### config.mk
export PLATFORM = asap7
export DESIGN_NAME = arm_regfile_sb
export DESIGN_NICKNAME = d
export VERILOG_FILES = /design/src/rtl/arm_rf_pkg.sv /design/src/rtl/arm_rf_scoreboard.sv /design/src/rtl/arm_regfile_sb.sv
export SDC_FILE = /design/constraint.sdc
export NUM_CORES = 2
export LEC_CHECK = 0
export BUFFER_PORTS_ARGS = -buffer_cell BUFx2_ASAP7_75t_R
export CAP_MARGIN = 20
export CORE_ASPECT_RATIO = 0.75
export CORE_MARGIN = 1.5
export CORE_UTILIZATION = 60
export CORNER = WC
export DETAILED_ROUTE_END_ITERATION = 8
export PLACE_DENSITY = 0.8
export SLEW_MARGIN = 10
export SYNTH_ARGS = -nofsm -noshare
export SYNTH_HDL_FRONTEND = slang
export SYNTH_HIERARCHICAL = 1
export SYNTH_MINIMUM_KEEP_SIZE = 0
export SYNTH_SLANG_ARGS = --single-unit
### constraint.sdc
# times in ps, capacitances in fF
create_clock -name clk -period 3170 [get_ports clk]
set_input_delay 317 -clock clk [delete_from_list [all_inputs] [get_ports clk]]
set_output_delay 317 -clock clk [all_outputs]
set_load 0.5 [all_outputs]
### src/rtl/arm_rf_pkg.sv
// Shared definitions for the ARM-style register file with load scoreboard.
// Default geometry: 16 registers of 32 bits, with register 15 reading as the PC.
// reg_idx_t and word_t are sized for that default geometry.
package arm_rf_pkg;

  localparam int DATA_W_DEF = 32;
  localparam int NREGS_DEF  = 16;
  localparam int PC_IDX_DEF = 15;
  localparam int ADDR_W_DEF = $clog2(NREGS_DEF);

  typedef logic [ADDR_W_DEF-1:0] reg_idx_t;
  typedef logic [DATA_W_DEF-1:0] word_t;

endpackage

### src/rtl/arm_rf_scoreboard.sv
// Load scoreboard for the register file.
// It tracks one busy bit per register between a load issue and its port-B return.
//
// Ports:
//   clk, reset        clock and asynchronous active-high reset
//   ra1..ra3, re1..re3  read addresses and read-valids; these only feed the stall
//   we_a, wa_a        port-A write enable and index; used for WAW error detection
//   we_b, wa_b        port-B write enable and index; any port-B write clears busy
//   ld_issue, ld_dst  load issue strobe and destination register
//   busy              registered scoreboard vector
//   stall             combinational hazard flag
//   waw_err           sticky flag: port A wrote a register that has a load outstanding
//
// Handshake: ld_issue acts as a valid signal, and !stall acts as its ready.
// A load is accepted only in a cycle where ld_issue && !stall. In every other
// cycle the issuer must hold ld_issue and ld_dst unchanged.
module arm_rf_scoreboard
  import arm_rf_pkg::*;
#(
  parameter int NREGS  = NREGS_DEF,
  parameter int ADDR_W = $clog2(NREGS),
  parameter int PC_IDX = NREGS - 1
) (
  input  logic              clk,
  input  logic              reset,
  input  logic [ADDR_W-1:0] ra1,
  input  logic [ADDR_W-1:0] ra2,
  input  logic [ADDR_W-1:0] ra3,
  input  logic              re1,
  input  logic              re2,
  input  logic              re3,
  input  logic              we_a,
  input  logic [ADDR_W-1:0] wa_a,
  input  logic              we_b,
  input  logic [ADDR_W-1:0] wa_b,
  input  logic              ld_issue,
  input  logic [ADDR_W-1:0] ld_dst,
  output logic [NREGS-1:0]  busy,
  output logic              stall,
  output logic              waw_err
);

  localparam logic [ADDR_W-1:0] PC_ADDR = ADDR_W'(PC_IDX);

  logic [NREGS-1:0] clr;
  logic [NREGS-1:0] set;

  // A register still counts as pending unless its load returns in this same
  // cycle. Port B bypasses to readers, so the returning value is already usable.
  function automatic logic pending(input logic [NREGS-1:0]  b,
                                   input logic [NREGS-1:0]  c,
                                   input logic [ADDR_W-1:0] idx);
    return (idx != PC_ADDR) && b[idx] && !c[idx];
  endfunction

  always_comb begin
    clr = '0;
    if (we_b) clr[wa_b] = 1'b1;
  end

  // The last term covers load-after-load to a register that is still busy.
  always_comb begin
    stall = (re1      && pending(busy, clr, ra1))
         || (re2      && pending(busy, clr, ra2))
         || (re3      && pending(busy, clr, ra3))
         || (ld_issue && pending(busy, clr, ld_dst));
  end

  always_comb begin
    set = '0;
    if (ld_issue && !stall && (ld_dst != PC_ADDR)) set[ld_dst] = 1'b1;
  end

  // Set is applied after clear, so a new load can be issued in the same
  // cycle that the previous load to that register returns.
  always_ff @(posedge clk or posedge reset) begin
    if (reset) begin
      busy    <= '0;
      waw_err <= 1'b0;
    end else begin
      busy    <= (busy & ~clr) | set;
      waw_err <= waw_err | (we_a && pending(busy, clr, wa_a));
    end
  end

endmodule

### src/rtl/arm_regfile_sb.sv
// Register file with two write ports, three combinational read ports,
// same-cycle write bypass, a live PC read, and a load scoreboard.
//
// Ports:
//   clk, reset          clock and asynchronous active-high reset
//   ra1..ra3 / rd1..rd3 read addresses and combinational read data
//   re1..re3            read-valids; these only qualify the stall
//   pc_in               value returned when a read addresses PC_IDX
//   we_a, wa_a, wd_a    write port A (ALU writeback)
//   we_b, wa_b, wd_b    write port B (load return); wins over A on the same index
//   ld_issue, ld_dst    load issue and destination register
//   busy, stall, waw_err  scoreboard outputs
module arm_regfile_sb
  import arm_rf_pkg::*;
#(
  parameter int DATA_W = DATA_W_DEF,
  parameter int NREGS  = NREGS_DEF,
  parameter int ADDR_W = $clog2(NREGS),
  parameter int PC_IDX = NREGS - 1
) (
  input  logic              clk,
  input  logic              reset,
  input  logic [ADDR_W-1:0] ra1,
  input  logic [ADDR_W-1:0] ra2,
  input  logic [ADDR_W-1:0] ra3,
  input  logic              re1,
  input  logic              re2,
  input  logic              re3,
  output logic [DATA_W-1:0] rd1,
  output logic [DATA_W-1:0] rd2,
  output logic [DATA_W-1:0] rd3,
  input  logic [DATA_W-1:0] pc_in,
  input  logic              we_a,
  input  logic [ADDR_W-1:0] wa_a,
  input  logic [DATA_W-1:0] wd_a,
  input  logic              we_b,
  input  logic [ADDR_W-1:0] wa_b,
  input  logic [DATA_W-1:0] wd_b,
  input  logic              ld_issue,
  input  logic [ADDR_W-1:0] ld_dst,
  output logic [NREGS-1:0]  busy,
  output logic              stall,
  output logic              waw_err
);

  localparam logic [ADDR_W-1:0] PC_ADDR = ADDR_W'(PC_IDX);

  logic [DATA_W-1:0] regs [NREGS];
  logic [ADDR_W-1:0] ra_v [3];
  logic [DATA_W-1:0] rd_v [3];

  // The PC slot is never written. Its storage stays at reset value and is
  // never read, because reads of PC_IDX return pc_in.
  always_ff @(posedge clk or posedge reset) begin
    if (reset) begin
      for (int i = 0; i < NREGS; i++) regs[i] <= '0;
    end else begin
      for (int i = 0; i < NREGS; i++) begin
        if (i != PC_IDX) begin
          if (we_b && (wa_b == ADDR_W'(i)))      regs[i] <= wd_b;
          else if (we_a && (wa_a == ADDR_W'(i))) regs[i] <= wd_a;
        end
      end
    end
  end

  assign ra_v[0] = ra1;
  assign ra_v[1] = ra2;
  assign ra_v[2] = ra3;

  // Per-port read priority: PC, then port B bypass, then port A bypass, then storage.
  always_comb begin
    for (int k = 0; k < 3; k++) begin
      rd_v[k] = regs[ra_v[k]];
      if (ra_v[k] == PC_ADDR)                 rd_v[k] = pc_in;
      else if (we_b && (wa_b == ra_v[k]))     rd_v[k] = wd_b;
      else if (we_a && (wa_a == ra_v[k]))     rd_v[k] = wd_a;
    end
  end

  assign rd1 = rd_v[0];
  assign rd2 = rd_v[1];
  assign rd3 = rd_v[2];

  arm_rf_scoreboard #(
    .NREGS  (NREGS),
    .ADDR_W (ADDR_W),
    .PC_IDX (PC_IDX)
  ) u_sb (
    .clk      (clk),
    .reset    (reset),
    .ra1      (ra1),
    .ra2      (ra2),
    .ra3      (ra3),
    .re1      (re1),
    .re2      (re2),
    .re3      (re3),
    .we_a     (we_a),
    .wa_a     (wa_a),
    .we_b     (we_b),
    .wa_b     (wa_b),
    .ld_issue (ld_issue),
    .ld_dst   (ld_dst),
    .busy     (busy),
    .stall    (stall),
    .waw_err  (waw_err)
  );

endmodule

==> impl_metrics.yaml <==
place:
  hpwl_mm: 15.6
  port_buffers: 241
  post-place-ws_ps: 1796
  dpl.cell_count: 5967
  place_congestion: 0.662
  dpl_cell_area_um2: 688
finish:
  drive_gt1_share_pct: 33.9
  regArea_um2: 188
  multi_input_area_um2: 433
  layout.nets: 5862
  final_area_um2: 702
  synthToLayoutAreaGrowth_pct: 2.68
  antenna_cells: 0
  fill_cells: 5996
  final_cells: 6025
pwr:
  powerDensity_nw_per_um2: 932
  irDropWorstVdd_v: 0.000442
  p_leak_uw: 6.62
sta:
  post-route-min-period_ps: 1420
  final-hold-violation-count: 0
  timing_worst_slew_pin_value_ps: 307
  finalWorstSetupSlack_ps: 1750
  setup-violations-final: 0
  clock.fmax_ghz: 0.704
  slew_headroom_pct: 4.08
  period_share_pct: 44.8
  setup_tns_ps: 0
  drv_slew: 0
  clock_skew_ps: 8.30
  rsz0062_at_grt: "false"
global_routing:
  grt_pass1_vias: 52600
  grtUsageTotal_pct: 21.5
  grt_max_degree: 109
  grt_pass1_wl_mm: 35.3
  overflow: 0
cts:
  cts_tree: "done"
  post_cts_resized: 0
  cts_max_path_buffers: 3
  cts.clk_slew.worst_paths_ps: 25
  cts_max_level: 1
  clock_sinks: 497
  cts-buffers-inserted: 30
  postCtsSetupRepairBufs: 0
  clk_latency_ps: 160
  root_buffer: "BUFx8"
  hold_buffers: 0
logic_synthesis:
  syn_inst: 5539
  synth_most_common_cell: "OA21x2"
  avgSynthCellArea_um2: 0.123
  seq_area_frac_synth_pct: 27.6
  synth_ff_type: "DFFASRHQNx1"
  synth_area_leaders: "DFFASRHQNx1 28%, AO221x1 10%, OA21x2 10%"
  yosysUniqueCellTypes: 44
  yosysWarnings: 33
  synthArstFlopShare_pct: 100
  syn-cell-area_um2: 683
  synthTopCellsByCount: "681 x OA21x2, 592 x BUFx2, 557 x AO21x1"
  yosysTopAreaCellShare_pct: 27.6
  synth_seq_cells: 497
  synth.largest_area_cell: "DFFASRHQNx1"
detailed_routing:
  drc: 0
  vias: 64800
  vias_per_cell: 10.8
  post_drt_wl_per_cell_um: 4.27
  drt_iter0_markers: 3247
  ant_nets: 0
  firstDrtPassIters: 7
  wl_mm: 25.7
setup_path:
  slowest_stage: "BUFx5"
  worstPathMaxFanout: 51
  endpoint_kind: "output pin"
  crit_path_start_kind: "input port"
  critPathTopFamily: "buffers and inverters"
  slowest_delay_ps: 155
  r2r_start: "u_sb/busy[10]"
  r2r_slack_ps: 2615
  crit_buf_inv: 5
  cp.required_ps: 2853
  r2r_cells: 8
  crit_arrival_ps: 1103
  cpMostUsedCell: "BUFx2"
  regToRegEndpoint: "u_sb/busy[8]"
  cp_cell_sequence: "BUFx2, INVx2, BUFx2, AND2x2, BUFx5, AOI22x1, OA21x2, OR3x1, AO21x1, BUFx2"
  critPathKind: "in -> out"
die:
  start_util_pct: 60.7
  io_pins: 242
  die_w_um: 42.0
  die_h_um: 32.2
  core_area_um2: 1120
  rows: 107
  dieArea_um2: 1350
outcome:
  outcome: "finished, final reports clean"
min_path:
  hold_depth: 1
  hp-class: "reg -> reg"
  hold_path_end: "u_sb/waw_err"
  min_from: "u_sb/waw_err"
run:
  cap_violations: 0
-- worst max-delay path by stage --
| stage | depth (start not counted) | endpoint | startpoint |
|---|---|---|---|
| finish | 10 | rd2[22] | ra2[2] |
| global route | 10 | rd2[14] | ra2[2] |
| CTS | 10 | rd2[31] | ra2[2] |
| detailed placement | 10 | rd2[31] | ra2[2] |
| global placement | 10 | rd2[31] | ra2[2] |
| floorplan | 1 | regs[100] | reset |
-- cell families (layout without fill, tap and decap cells) --
| family | after synthesis | count (layout) | synth area share (%) |
|---|---|---|---|
| AO/OA/AOI/OAI | 2402 | 2402 | 40.2 |
| XOR/XNOR | 30 | 30 | 0.706 |
| buffers and inverters | 862 | 585 | 8.99 |
| flip-flops | 497 | 497 | 27.6 |
| other | 2 | 497 | 0.0128 |
| AND/OR/NAND/NOR | 1746 | 1746 | 22.6 |
-- registers in the layout, summed over array words and instances, names as in the netlist --
| signal | cells |
|---|---|
| regs | 480 |
| u_sb/busy | 16 |
| u_sb/waw_err | 1 |
-- power breakdown --
part	internal [µW]	switching, µW	leakage (µW)
registers	186	51.0	1.27
clock network	60.9	56.7	0.257
logic	168	126	5.09
-- layer usage --
layer	track usage [%]	up-vias	routed length, µm
M3	38.8	10100	10800
M5	6.26	175	1560
M7	0.213	-	28
M6	0.899	18	253
M4	14.3	1630	6980
M1	-	20100	-
M2	46.9	32700	6140
-- layout by cell type (no fill, tap or decap), types with 199 or more instances in the layout --
cell type    netlist  routed
AND3x1           225     225
TIEHIx1            2     497
OA21x2           681     681
DFFASRHQNx1      497     497
OA211x2          321     321
NOR2x1           502     502
OR3x1            199     199
AND2x2           420     420
NAND2x1          340     340
BUFx2            592     308
AO21x1           557     557
AO221x1          481     481
-- metrics by stage --
| step | utilization [%] | hold slack (ps) | total power (µW) |
|---|---|---|---|
| after global placement | 61.2 | 89.6 | 524 |
| after floorplan | - | 77.6 | 487 |
| after detailed placement | 61.2 | 91.0 | 528 |
| after CTS | 62.3 | 90.8 | 642 |
| after global routing | 62.4 | 94.4 | 665 |
| final | 62.4 | 92.2 | 654 |
-- area by class of cell --
| cell class | instances | area share (%) |
|---|---|---|
| clock buffer | 46 | 1.65 |
| clock inverter | 9 | 0.106 |
| inverter | 162 | 1.07 |
| multi-input combinational | 4178 | 61.8 |
| sequential | 497 | 26.9 |
| tap | 268 | 1.11 |
| tie | 497 | 3.10 |
| timing repair buffer | 368 | 4.35 |
-- worst register-to-register path: stages, from the launching register on --
cell,delay (ps)
DFFASRHQNx1,130
INVx1,54
OA211x2,58
OA21x2,38
OA211x2,47
OA211x2,51
AOI211x1,23
BUFx2,66
AO32x1,61
No activity file was read; power rests on OpenSTA's default activity.
